[src/rtl/fifo_bank_skew_if.sv]
// Bundles the fill-side write port, the drain command, and the skewed read stream of fifo_bank_skew.
// The master side is the fill controller together with the MAC array; the slave side is the FIFO bank.
interface fifo_bank_skew_if #(
   parameter int NUM_FIFOS  = 9,
   parameter int DATA_WIDTH = 8
);
   logic [DATA_WIDTH-1:0]           dataByte;
   logic [NUM_FIFOS-1:0]            fifoEnable;
   logic                            start;
   logic [NUM_FIFOS-1:0]            fifoFull;
   logic                            allFull;
   logic [NUM_FIFOS*DATA_WIDTH-1:0] rdData;
   logic [NUM_FIFOS-1:0]            rdValid;
   logic                            busy;
   logic                            done;
   logic                            wrErr;

   modport master (
      output dataByte, fifoEnable, start,
      input  fifoFull, allFull, rdData, rdValid, busy, done, wrErr
   );

   modport slave (
      input  dataByte, fifoEnable, start,
      output fifoFull, allFull, rdData, rdValid, busy, done, wrErr
   );
endinterface

[src/rtl/fifo_bank_skew.sv]
// Bank of byte FIFOs filled one-hot or by broadcast, then drained with FIFO i lagging FIFO 0 by i cycles.
// Read data is one cycle behind each pop; there is no backpressure, and dropped writes set the sticky wrErr flag.
module fifo_bank_skew #(
   parameter int NUM_FIFOS  = 9,
   parameter int DEPTH      = 8,
   parameter int DATA_WIDTH = 8
) (
   input  logic             clk,
   input  logic             rst_n,
   fifo_bank_skew_if.slave  bus
);
   localparam int PW     = $clog2(DEPTH);
   localparam int CW     = $clog2(DEPTH) + 1;
   localparam int TW     = $clog2(DEPTH + NUM_FIFOS) + 1;
   localparam int T_LAST = DEPTH + NUM_FIFOS - 1;

   typedef enum logic [1:0] {IDLE, DRAIN, DONE} state_t;

   state_t                          state_q, state_d;
   logic [TW-1:0]                   t_q, t_d;
   logic [DATA_WIDTH-1:0]           mem_q [NUM_FIFOS][DEPTH];
   logic [PW-1:0]                   wptr_q [NUM_FIFOS];
   logic [PW-1:0]                   rptr_q [NUM_FIFOS];
   logic [CW-1:0]                   cnt_q [NUM_FIFOS];
   logic [CW-1:0]                   cnt_d [NUM_FIFOS];
   logic [NUM_FIFOS-1:0]            wr_en, pop_en, full_d, full_q, rd_vld_q;
   logic                            all_full_q;
   logic                            wr_err_q, wr_err_d;
   logic [NUM_FIFOS*DATA_WIDTH-1:0] rd_dat_q;

   always_comb begin
      state_d = state_q;
      t_d     = t_q;
      case (state_q)
         IDLE: begin
            if (bus.start && all_full_q) begin
               state_d = DRAIN;
               t_d     = '0;
            end
         end
         DRAIN: begin
            if (t_q == TW'(T_LAST)) state_d = DONE;
            else                    t_d     = t_q + 1'b1;
         end
         DONE:    state_d = IDLE;
         default: state_d = IDLE;
      endcase
   end

   // FIFO i's pop window slides one cycle per index, producing the systolic skew.
   always_comb begin
      wr_en    = '0;
      pop_en   = '0;
      full_d   = '0;
      cnt_d    = cnt_q;
      wr_err_d = wr_err_q;
      for (int i = 0; i < NUM_FIFOS; i++) begin
         if (state_q == IDLE && bus.fifoEnable[i]) begin
            if (cnt_q[i] == CW'(DEPTH)) wr_err_d = 1'b1;
            else                        wr_en[i] = 1'b1;
         end
         if (state_q == DRAIN && t_q >= TW'(i) && t_q <= TW'(i + DEPTH - 1))
            pop_en[i] = 1'b1;
         cnt_d[i]  = cnt_q[i] + CW'(wr_en[i]) - CW'(pop_en[i]);
         full_d[i] = (cnt_d[i] == CW'(DEPTH));
      end
      if (state_q != IDLE && |bus.fifoEnable) wr_err_d = 1'b1;
   end

   always_ff @(posedge clk) begin
      if (!rst_n) begin
         state_q    <= IDLE;
         t_q        <= '0;
         full_q     <= '0;
         all_full_q <= 1'b0;
         wr_err_q   <= 1'b0;
         rd_vld_q   <= '0;
         rd_dat_q   <= '0;
         for (int i = 0; i < NUM_FIFOS; i++) begin
            wptr_q[i] <= '0;
            rptr_q[i] <= '0;
            cnt_q[i]  <= '0;
         end
      end else begin
         state_q    <= state_d;
         t_q        <= t_d;
         full_q     <= full_d;
         all_full_q <= &full_d;
         wr_err_q   <= wr_err_d;
         rd_vld_q   <= pop_en;
         for (int i = 0; i < NUM_FIFOS; i++) begin
            cnt_q[i] <= cnt_d[i];
            if (wr_en[i]) wptr_q[i] <= wptr_q[i] + 1'b1;
            if (pop_en[i]) begin
               rd_dat_q[i*DATA_WIDTH +: DATA_WIDTH] <= mem_q[i][rptr_q[i]];
               rptr_q[i] <= rptr_q[i] + 1'b1;
            end
         end
      end
   end

   // Storage carries no reset; emptiness is tracked entirely by the counts.
   always_ff @(posedge clk) begin
      for (int i = 0; i < NUM_FIFOS; i++) begin
         if (wr_en[i]) mem_q[i][wptr_q[i]] <= bus.dataByte;
      end
   end

   assign bus.fifoFull = full_q;
   assign bus.allFull  = all_full_q;
   assign bus.rdData   = rd_dat_q;
   assign bus.rdValid  = rd_vld_q;
   assign bus.busy     = (state_q == DRAIN);
   assign bus.done     = (state_q == DONE);
   assign bus.wrErr    = wr_err_q;
endmodule

[src/flat_wrapper.sv]
// flat-port wrapper written by rule: the top's interface ports become plain ports
module fifo_bank_skew_flat 
#(
   parameter int NUM_FIFOS  = 9,
   parameter int DEPTH      = 8,
   parameter int DATA_WIDTH = 8
)
  (clk, rst_n, bus_dataByte, bus_fifoEnable, bus_start, bus_fifoFull, bus_allFull, bus_rdData, bus_rdValid, bus_busy, bus_done, bus_wrErr);
  fifo_bank_skew_if #(.NUM_FIFOS(NUM_FIFOS), .DATA_WIDTH(DATA_WIDTH)) bus_i ();
  input  logic clk;
  input  logic rst_n;
  input wire logic [$bits(bus_i.dataByte)-1:0] bus_dataByte;
  input wire logic [$bits(bus_i.fifoEnable)-1:0] bus_fifoEnable;
  input wire logic [$bits(bus_i.start)-1:0] bus_start;
  output wire logic [$bits(bus_i.fifoFull)-1:0] bus_fifoFull;
  output wire logic [$bits(bus_i.allFull)-1:0] bus_allFull;
  output wire logic [$bits(bus_i.rdData)-1:0] bus_rdData;
  output wire logic [$bits(bus_i.rdValid)-1:0] bus_rdValid;
  output wire logic [$bits(bus_i.busy)-1:0] bus_busy;
  output wire logic [$bits(bus_i.done)-1:0] bus_done;
  output wire logic [$bits(bus_i.wrErr)-1:0] bus_wrErr;
  assign bus_i.dataByte = bus_dataByte;
  assign bus_i.fifoEnable = bus_fifoEnable;
  assign bus_i.start = bus_start;
  assign bus_fifoFull = bus_i.fifoFull;
  assign bus_allFull = bus_i.allFull;
  assign bus_rdData = bus_i.rdData;
  assign bus_rdValid = bus_i.rdValid;
  assign bus_busy = bus_i.busy;
  assign bus_done = bus_i.done;
  assign bus_wrErr = bus_i.wrErr;
  fifo_bank_skew #(.NUM_FIFOS(NUM_FIFOS), .DEPTH(DEPTH), .DATA_WIDTH(DATA_WIDTH)) u_core (.clk(clk), .rst_n(rst_n), .bus(bus_i));
endmodule
[config.mk]
export PLATFORM = asap7
export DESIGN_NAME = fifo_bank_skew_flat
export DESIGN_NICKNAME = d
export VERILOG_FILES = /design/src/rtl/fifo_bank_skew_if.sv /design/src/rtl/fifo_bank_skew.sv /design/src/flat_wrapper.sv
export SDC_FILE = /design/constraint.sdc
export NUM_CORES = 1
export LEC_CHECK = 0
export BUFFER_PORTS_ARGS = -buffer_cell BUFx4_ASAP7_75t_R
export CORE_UTILIZATION = 52
export CORNER = TC
export CTS_BUF_LIST = BUFx16f_ASAP7_75t_R
export DETAILED_ROUTE_END_ITERATION = 10
export PLACE_DENSITY = 0.83
export SKIP_CTS_REPAIR_TIMING = 1
export SLEW_MARGIN = 20
export SYNTH_ARGS = -nofsm -noshare
export SYNTH_HDL_FRONTEND = slang
export SYNTH_SLANG_ARGS = --single-unit
[constraint.sdc]
# times in ps, capacitances in fF
create_clock -name clk -period 920 [get_ports clk]
set_clock_uncertainty 5 [all_clocks]
set_input_delay 92 -clock clk [delete_from_list [all_inputs] [get_ports clk]]
set_output_delay 92 -clock clk [all_outputs]
set_load 0.5 [all_outputs]
==> impl_metrics.yaml, run 1 <==
setup_path:
  critPathRequiredTime_ps: 978
  worstSetupPathType: "flip-flop to flip-flop"
  r2r_start: "u_core.state_q[0]"
  slowest_stage: "AND3x1"
  arrival_ps: 618
  startpoint: "u_core.state_q[0]"
  crit_cells: 10
  cpPeakStageDelay_ps: 118
  endpoint_kind: "flip-flop"
  cp_max_fo: 26
  cp_top_family: "simple AND/OR/NAND/NOR gates"
  start_kind: "flip-flop"
  r2r_cells: 10
  worst-path-buf-inv: 1
  path_cells: "INVx3 > AND3x1 > AOI21x1 > OR5x1 > FAx1 > XNOR2x2 > XNOR2x2 > OR5x1 > OR4x1 > NOR2x1"
yosys:
  synth-seq-cells: 766
  syn_avg_cell_area_um2: 0.125
  yosysWarnings: 2
  syn_area_um2: 508
  syn_inst: 4058
  synthArstFlopShare_pct: 0
  yosysSeqAreaShare_pct: 44.0
  synth_ff_type: "DFFHQNx1"
  ys_types: 36
  synth_fp_nets: 4087
pwr:
  ir_drop_mv: 2.25
  power_density_nw_per_um2: 5060
  leakage_nw: 472
die:
  die_height_um: 33.3
  start_util_pct: 52.4
  fp.dieW_um: 33.3
  die-area_um2: 1110
  coreArea_um2: 969
  ios: 114
  rows: 115
finish:
  most-common-layout-cells: "DFFHQNx1, AO21x1, NOR2x1, INVx1, NAND2x1"
  layoutNonFillerInstCount: 4212
  fin_area_um2: 521
  areaGrowthSynthToFinish_pct: 2.51
  drive_above_1_share_pct: 20.8
  final_common_cell: "DFFHQNx1"
  antenna_cells: 0
  final_nets: 3924
global_routing:
  grt_pass1_wl_um: 14500
  grt_max_degree: 73
  grt_remaining_overflow: 0
  grt_usage_pct: 9.78
  grt_pass1_vias: 28223
timing:
  worst_pin_slew_ps: 246
  setup_viol: 0
  final.min_clock_period_ps: 560
  fin_setup_tns_ps: 0
  fin_hold_ws_ps: 58.5
  relSlewSlack_pct: 23.0
  rsz0062_at_grt: "no"
  drv_slew: 0
  hold_viol: 0
  timing.fmax_ghz: 1.78
  fin_crit_sh_pct: 60.9
placement:
  gp_congestion: 0.564
  hpwl_um: 5870
  dpl-instance-area_um2: 505
  port_buffers: 113
  dp.cells: 4141
clock_tree:
  clk_latency_ps: 81
  cts_max_level: 2
  cts_tree: "built"
  cts.sinks: 766
  cts_root_buf: "BUFx16f"
  cts_inserted_buffers: 40
  clockBufferDepth: 3
  clkSlewWorstSetupHoldPaths_ps: 17
status:
  status: "complete, no violations"
detailed_routing:
  num_vias: 32467
  route.final.wire_length_um: 9310
  wl_per_cell_um: 2.21
  drt_iter0_drc: 1001
  drc: 0
  avgViaCountPerCell: 7.71
  drt_pass1_iterations: 4
  drtAntennaViolNets: 0
hold_path:
  hp-class: "flip-flop to flip-flop"
  whs_path_depth: 2
  hp-start: "u_core.bus.rdData[1]"
job:
  drv_cap: 0
-- flip-flops by register name, indices dropped and copies added (netlist names) --
register,cells
u_core.mem_q,576
u_core.bus.wrErr,1
u_core.bus.fifoFull,9
u_core.bus.rdData,72
u_core.rptr_q,27
u_core.bus.rdValid,9
u_core.cnt_q,36
u_core.t_q,6
u_core.wptr_q,27
u_core.bus.allFull,1
u_core.state_q,2
-- logic make-up after synthesis --
group,synth area share [%]
adder cells (fa/ha/maj),0.361
flip-flops,44.0
XOR/XNOR,1.99
buffers and inverters,9.06
AND/OR/NAND/NOR,23.8
AO/OA/AOI/OAI,20.8
-- per-layer routing --
layer  wire (um)  part of all wire [%]  global-route usage [%]  vias to the layer above
M1             -                     -                       -                    12948
M2          3660                    39                    24.2                    17669
M3          4520                    48                    20.1                     1694
M4           935                    10                    1.62                      154
M5           201                   2.2                    1.56                        2
M6             0                     0                       0                        0
M7             0                     0                       0                        -
-- worst reg2reg max path, delay by kind of cell (launching register included) --
| family | cells | stage delay [ps] |
|---|---|---|
| AND/OR/NAND/NOR | 5 | 285 |
| flip-flops | 1 | 84 |
| XOR/XNOR | 2 | 68 |
| AO/OA/AOI/OAI | 1 | 47 |
| adder cells (fa/ha/maj) | 1 | 30 |
| buffers and inverters | 1 | 27 |
-- synth_stat cells (8+ instances only) --
master	count	area [um^2]
OR5x1	15	1.75
NAND2x1	414	36.2
OA211x2	316	36.9
AND4x1	21	2.14
BUFx2	291	21.2
BUFx3	34	2.97
OR2x2	12	1.05
OR3x1	167	14.6
OR4x1	14	1.43
DFFHQNx1	766	223
AO32x1	54	6.30
XNOR2x2	55	8.82
AO21x1	535	46.8
AND2x2	93	8.14
INVx1	480	21.0
AND3x1	97	8.49
AND5x1	10	1.17
NOR2x1	502	43.9
FAx1	9	1.84
AOI21x1	8	0.933
OA21x2	122	12.5
-- worst paths after layout --
check | endpoint | slack (ps)
min reg2reg | u_core.bus.rdData[1] | 58
min | u_core.bus.rdData[1] | 58
max | u_core.bus.allFull | 360
max reg2reg | u_core.bus.allFull | 360
-- area by class of cell --
type / instances / area, um^2
multi-input cells: 2480 / 239
repair buffers: 125 / 13.0
inverters: 482 / 21.2
clock inverters: 27 / 2.07
clock buffers: 44 / 14.1
flip-flops and latches: 766 / 223
well taps: 288 / 8.40
fillers: 4576 / 448
-- per-stage QoR --
stage / util [%] / power, mW / setup slack (ps)
after detailed placement: 52.1 / 1.98 / 366
after global placement: 52.0 / 1.97 / 374
after global routing: 53.8 / 2.70 / 345
after CTS: 53.8 / 2.64 / 363
final: 53.8 / 2.64 / 360
after floorplan: - / 1.94 / 453
-- where the power goes --
part / internal, mW / switching [mW] / total [mW]
Clock: 0.340 / 0.344 / 0.684
Sequential: 1.30 / 0.143 / 1.44
Combinational: 0.306 / 0.202 / 0.508
Total: 1.95 / 0.688 / 2.64
Note: power is estimated with default switching activity, not from simulation.
==> inputs of run 2 (changes only) <==
--- a/config.mk
+++ b/config.mk
@@ -10,7 +10,7 @@
 export CORNER = TC
 export CTS_BUF_LIST = BUFx16f_ASAP7_75t_R
 export DETAILED_ROUTE_END_ITERATION = 10
-export PLACE_DENSITY = 0.83
+export PLACE_DENSITY = 0.85
 export SKIP_CTS_REPAIR_TIMING = 1
 export SLEW_MARGIN = 20
 export SYNTH_ARGS = -nofsm -noshare
==> constraint.sdc (replaced) <==
# times in ps, capacitances in fF
create_clock -name clk -period 470 [get_ports clk]
set_clock_uncertainty 5 [all_clocks]
set_input_delay 47 -clock clk [delete_from_list [all_inputs] [get_ports clk]]
set_output_delay 47 -clock clk [all_outputs]
set_load 0.5 [all_outputs]
==> impl_metrics.yaml, run 2 (synthesis results as in run 1) <==
placement:
  gp_congestion: 0.578
  dp.cells: 4180
  port_buffers: 113
  hpwl_um: 6010
  pre_cts_ws_ps: -6.61
detailed_routing:
  drt_iter0_drc: 852
  route.final.wire_length_um: 9350
  num_vias: 32727
  drc: 0
  drtAntennaViolNets: 0
  drt_pass1_iterations: 4
  avgViaCountPerCell: 7.69
  wl_per_cell_um: 2.20
clock_tree:
  clockBufferDepth: 3
  cts.sinks: 766
  cts_max_level: 2
  clk_latency_ps: 83
  cts_inserted_buffers: 40
  cts_tree: "built"
  cts_root_buf: "BUFx16f"
  clkSlewWorstSetupHoldPaths_ps: 19
finish:
  areaGrowthSynthToFinish_pct: 3.30
  drive_above_1_share_pct: 21.7
  largest_reg_flops: 576
  final_nets: 3964
  antenna_cells: 0
  final-seq-area_um2: 224
  multiInputGateArea_um2: 239
  fillers: 4572
  most-common-layout-cells: "DFFHQNx1, AO21x1, NOR2x1, INVx1, NAND2x1"
  layoutNonFillerInstCount: 4255
  final_common_cell: "DFFHQNx1"
hold_path:
  hp-start: "rst_n"
  worstHoldEndpoint: "u_core.rptr_q[0][16]"
  whs_path_depth: 2
  hp-class: "input pin to flip-flop"
setup_path:
  critPathRequiredTime_ps: 533
  rr_endpoint: "u_core.bus.allFull"
  path_cells: "NAND2x1 > XNOR2x2 > OA21x2 > OR5x1 > FAx1 > XNOR2x2 > XNOR2x2 > OR5x1 > OR4x1 > NOR2x1"
  arrival_ps: 523
  r2r_start: "u_core.t_q[1]"
  cp_common_cell: "XNOR2x2"
  cpPeakStageDelay_ps: 75
  endpoint_kind: "flip-flop"
  start_kind: "flip-flop"
  worstSetupPathType: "flip-flop to flip-flop"
  slowest_stage: "DFFHQNx2"
  rrSetupSlack_ps: 10
  r2r_cells: 10
  cp_max_fo: 7
die:
  rows: 115
  coreArea_um2: 969
  fp.dieW_um: 33.3
  die-area_um2: 1110
  start_util_pct: 52.4
  die_height_um: 33.3
  ios: 114
pwr:
  ir_drop_mv: 5.04
  power_density_nw_per_um2: 9870
  leakage_nw: 480
global_routing:
  grt_pass1_wl_um: 14600
  grt_usage_pct: 9.85
  grt_max_degree: 73
  grt_remaining_overflow: 0
  grt_pass1_vias: 28733
timing:
  final.min_clock_period_ps: 460
  setup_viol: 0
  relSlewSlack_pct: 30.0
  worst_pin_slew_ps: 224
  fin_crit_sh_pct: 97.9
  fin_hold_ws_ps: 24.6
  timing.fmax_ghz: 2.17
  drv_slew: 0
  hold_viol: 0
  layout_setup_ws_ps: 9.95
  rsz0062_at_grt: "no"
status:
  status: "complete, no violations"
job:
  drv_cap: 0
## run 2: cell count changes in the layout (fill, tap and decap cells not counted), sizes merged
cell	delta
INV	+3
BUF	+40
## run 2: report_power, final
group          leakage [nW]  switching (mW)  internal [mW]  total [mW]
sequential              170           0.281           2.55        2.83
combinational           285           0.399          0.601        1.00
clock                  24.9           0.685          0.670        1.35
total                   480            1.36           3.82        5.18
## run 2: area by class of cell
| class | instances | share of cell area, % |
|---|---|---|
| sequential | 766 | 42.6 |
| multi-input combinational | 2480 | 45.5 |
| inverter | 482 | 4.03 |
| clock buffer | 44 | 2.69 |
| timing repair buffer | 165 | 3.16 |
| tap | 288 | 1.60 |
| clock inverter | 30 | 0.455 |
## run 2: worst max path at each step
stage	startpoint	endpoint	cells after the start
after global placement	u_core.t_q[5]	u_core.bus.allFull	10
after detailed placement	u_core.t_q[5]	u_core.bus.allFull	10
after CTS	u_core.t_q[5]	u_core.bus.allFull	10
after global routing	u_core.t_q[1]	u_core.bus.allFull	10
after floorplan	u_core.t_q[4]	u_core.bus.allFull	12
final	u_core.t_q[1]	u_core.bus.allFull	10
## run 2: critical path: cells and delay by family, from the launching register on
kind / cells / cell delay, ps
DFF: 1 / 75
AOI/OAI and AO/OA: 1 / 30
xor gates and xnor gates: 3 / 111
adders and majority gates: 1 / 30
and+or+nand+nor: 5 / 195
## run 2: layer usage
layer / part of all wire, % / wire, um / up-vias / track usage [%]
M6: 0 / 0 / 0 / 0
M4: 11 / 991 / 172 / 1.74
M2: 38 / 3590 / 17706 / 24.4
M7: 0 / 0 / - / 0
M3: 49 / 4560 / 1819 / 20.2
M5: 2.2 / 202 / 0 / 1.60
M1: - / - / 13030 / -
## run 2: through the flow
stage / TNS [ps] / cell area, um^2 / util [%] / power [mW]
6_report: 0 / 525 / 54.2 / 5.18
5_1_grt: 0 / 525 / 54.2 / 5.31
4_1_cts: -8.33 / 525 / 54.2 / 5.19
3_5_place_dp: -6.61 / 508 / 52.5 / 3.89
3_3_place_gp: -1.09 / 508 / 52.5 / 3.87
2_1_floorplan: 0 / 508 / - / 3.80
==> inputs of run 3 (changes only) <==
==> constraint.sdc (replaced) <==
# times in ps, capacitances in fF
create_clock -name clk -period 400 [get_ports clk]
set_clock_uncertainty 5 [all_clocks]
set_input_delay 40 -clock clk [delete_from_list [all_inputs] [get_ports clk]]
set_output_delay 40 -clock clk [all_outputs]
set_load 0.5 [all_outputs]
==> impl_metrics.yaml, run 3 (synthesis results as in run 1) <==
die:
  rows: 115
  ios: 114
  die-area_um2: 1110
  start_util_pct: 52.4
  fp.dieW_um: 33.3
  die_height_um: 33.3
  coreArea_um2: 969
setup_path:
  arrival_ps: 515
  cp_common_cell: "XNOR2x2"
  endpoint_kind: "flip-flop"
  cp_max_fo: 8
  worstSetupPathType: "flip-flop to flip-flop"
  r2r_start: "u_core.t_q[1]"
  slowest_stage: "DFFHQNx2"
  critPathRequiredTime_ps: 461
  start_kind: "flip-flop"
  rr_endpoint: "u_core.bus.allFull"
  rrSetupSlack_ps: -54
  cp-endpoint: "u_core.bus.allFull"
  path_cells: "OR3x1 > XNOR2x2 > AND3x4 > OR5x1 > FAx1 > XNOR2x2 > XNOR2x2 > OR5x1 > OR4x1 > NOR2x1"
  cpPeakStageDelay_ps: 77
  startpoint: "u_core.t_q[1]"
  r2r_cells: 10
timing:
  rsz0062_at_grt: "yes"
  drv_slew: 0
  fin_crit_sh_pct: 113
  hold_viol: 0
  setup_viol: 6
  layout_setup_ws_ps: -53.8
  timing.fmax_ghz: 2.20
  relSlewSlack_pct: 35.2
  worst_pin_slew_ps: 207
  final.min_clock_period_ps: 454
finish:
  largest_reg_flops: 576
  drive_above_1_share_pct: 24.5
  most-common-layout-cells: "DFFHQNx1, AO21x1, NOR2x1, INVx1, NAND2x1"
  areaGrowthSynthToFinish_pct: 6.08
  fin_area_um2: 539
  final_common_cell: "DFFHQNx1"
  final_nets: 4100
  layoutNonFillerInstCount: 4392
  antenna_cells: 0
clock_tree:
  cts_max_level: 2
  cts_tree: "built"
  cts.sinks: 766
  clockBufferDepth: 3
  cts_inserted_buffers: 41
  clkSlewWorstSetupHoldPaths_ps: 17
  cts_root_buf: "BUFx16f"
  clk_latency_ps: 83
status:
  status: "finished with violations"
  violations: "negative setup slack"
detailed_routing:
  highest_layer: "M5"
  wl_m2_um: 3650
  avgViaCountPerCell: 7.57
  drt_iter0_drc: 863
  drtAntennaViolNets: 0
  num_vias: 33245
  dr_wl_m4_um: 972
  wl_per_cell_um: 2.17
  route.final.wire_length_um: 9540
  m3_length_um: 4710
  drt_pass1_iterations: 4
  drc: 0
pwr:
  power_density_nw_per_um2: 11400
  leakage_nw: 508
  ir_drop_mv: 4.61
hold_path:
  hp-class: "input pin to flip-flop"
global_routing:
  grt_remaining_overflow: 0
  grt_pass1_vias: 29656
  grt_usage_pct: 10.1
  grt_pass1_wl_um: 15000
  grt_max_degree: 73
job:
  drv_cap: 0
placement:
  port_buffers: 113
  dp.cells: 4306
  gp_congestion: 0.581
  hpwl_um: 6210
  dpl-instance-area_um2: 520
## run 3: cell types whose count changed in the layout (fill, tap and decap cells not counted), sizes merged
cell | previous run | this run
BUF | 209 | 345
CKINVDC | 1 | 4
INV | 511 | 509
## run 3: worst min-delay path by stage
stage | cells past startpoint | end | slack (ps) | startpoint
after floorplan | 2 | u_core.bus.rdData[16] | 58 | u_core.bus.rdData[16]
after global placement | 2 | u_core.bus.rdData[1] | 58 | u_core.bus.rdData[1]
after detailed placement | 2 | u_core.bus.rdData[8] | 59 | u_core.bus.rdData[8]
after CTS | 2 | u_core.rptr_q[0][16] | -4 | rst_n
after global routing | 2 | u_core.rptr_q[0][16] | 2 | rst_n
final | 2 | u_core.rptr_q[0][16] | 2 | rst_n
## run 3: cell type report
cell class                      count  area, um^2
Multi-Input combinational cell   2480         239
Sequential cell                   766         224
Tap cell                          288        8.40
Timing Repair Buffer              300        28.8
Clock buffer                       45        14.4
Fill cell                        4474         430
Inverter                          482        21.2
Clock inverter                     31        3.57
## run 3: power breakdown
group | leakage [nW] | switching, mW | internal [mW]
clock network | 26.2 | 0.834 | 0.814
registers | 170 | 0.326 | 2.99
logic | 311 | 0.473 | 0.722
## run 3: worst max-delay path: cells and delay by family, from the launching register on
kind                     cells  cell delay, ps
flip-flops                   1              77
AND/OR/NAND/NOR              6             224
XOR/XNOR                     3             102
adder cells (fa/ha/maj)      1              28
## run 3: metal layers
layer,track usage (%),vias up
M7,0,-
M6,0,0
M5,1.57,0
M4,1.61,171
M3,20.9,1743
M2,24.8,18028
M1,-,13303
## run 3: metrics by stage
step / hold slack [ps] / TNS, ps / worst slack (ps) / power, mW / utilization (%)
6_report: 1.84 / -136 / -53.8 / 6.16 / 55.6
5_1_grt: 2.44 / -197 / -62.7 / 6.31 / 55.6
4_1_cts: -3.60 / -126 / -55.8 / 6.17 / 55.5
3_5_place_dp: 58.6 / -125 / -55.3 / 4.58 / 53.7
3_3_place_gp: 58.2 / -95.0 / -50.1 / 4.56 / 53.7
2_1_floorplan: 57.9 / -112 / -59.8 / 4.47 / -
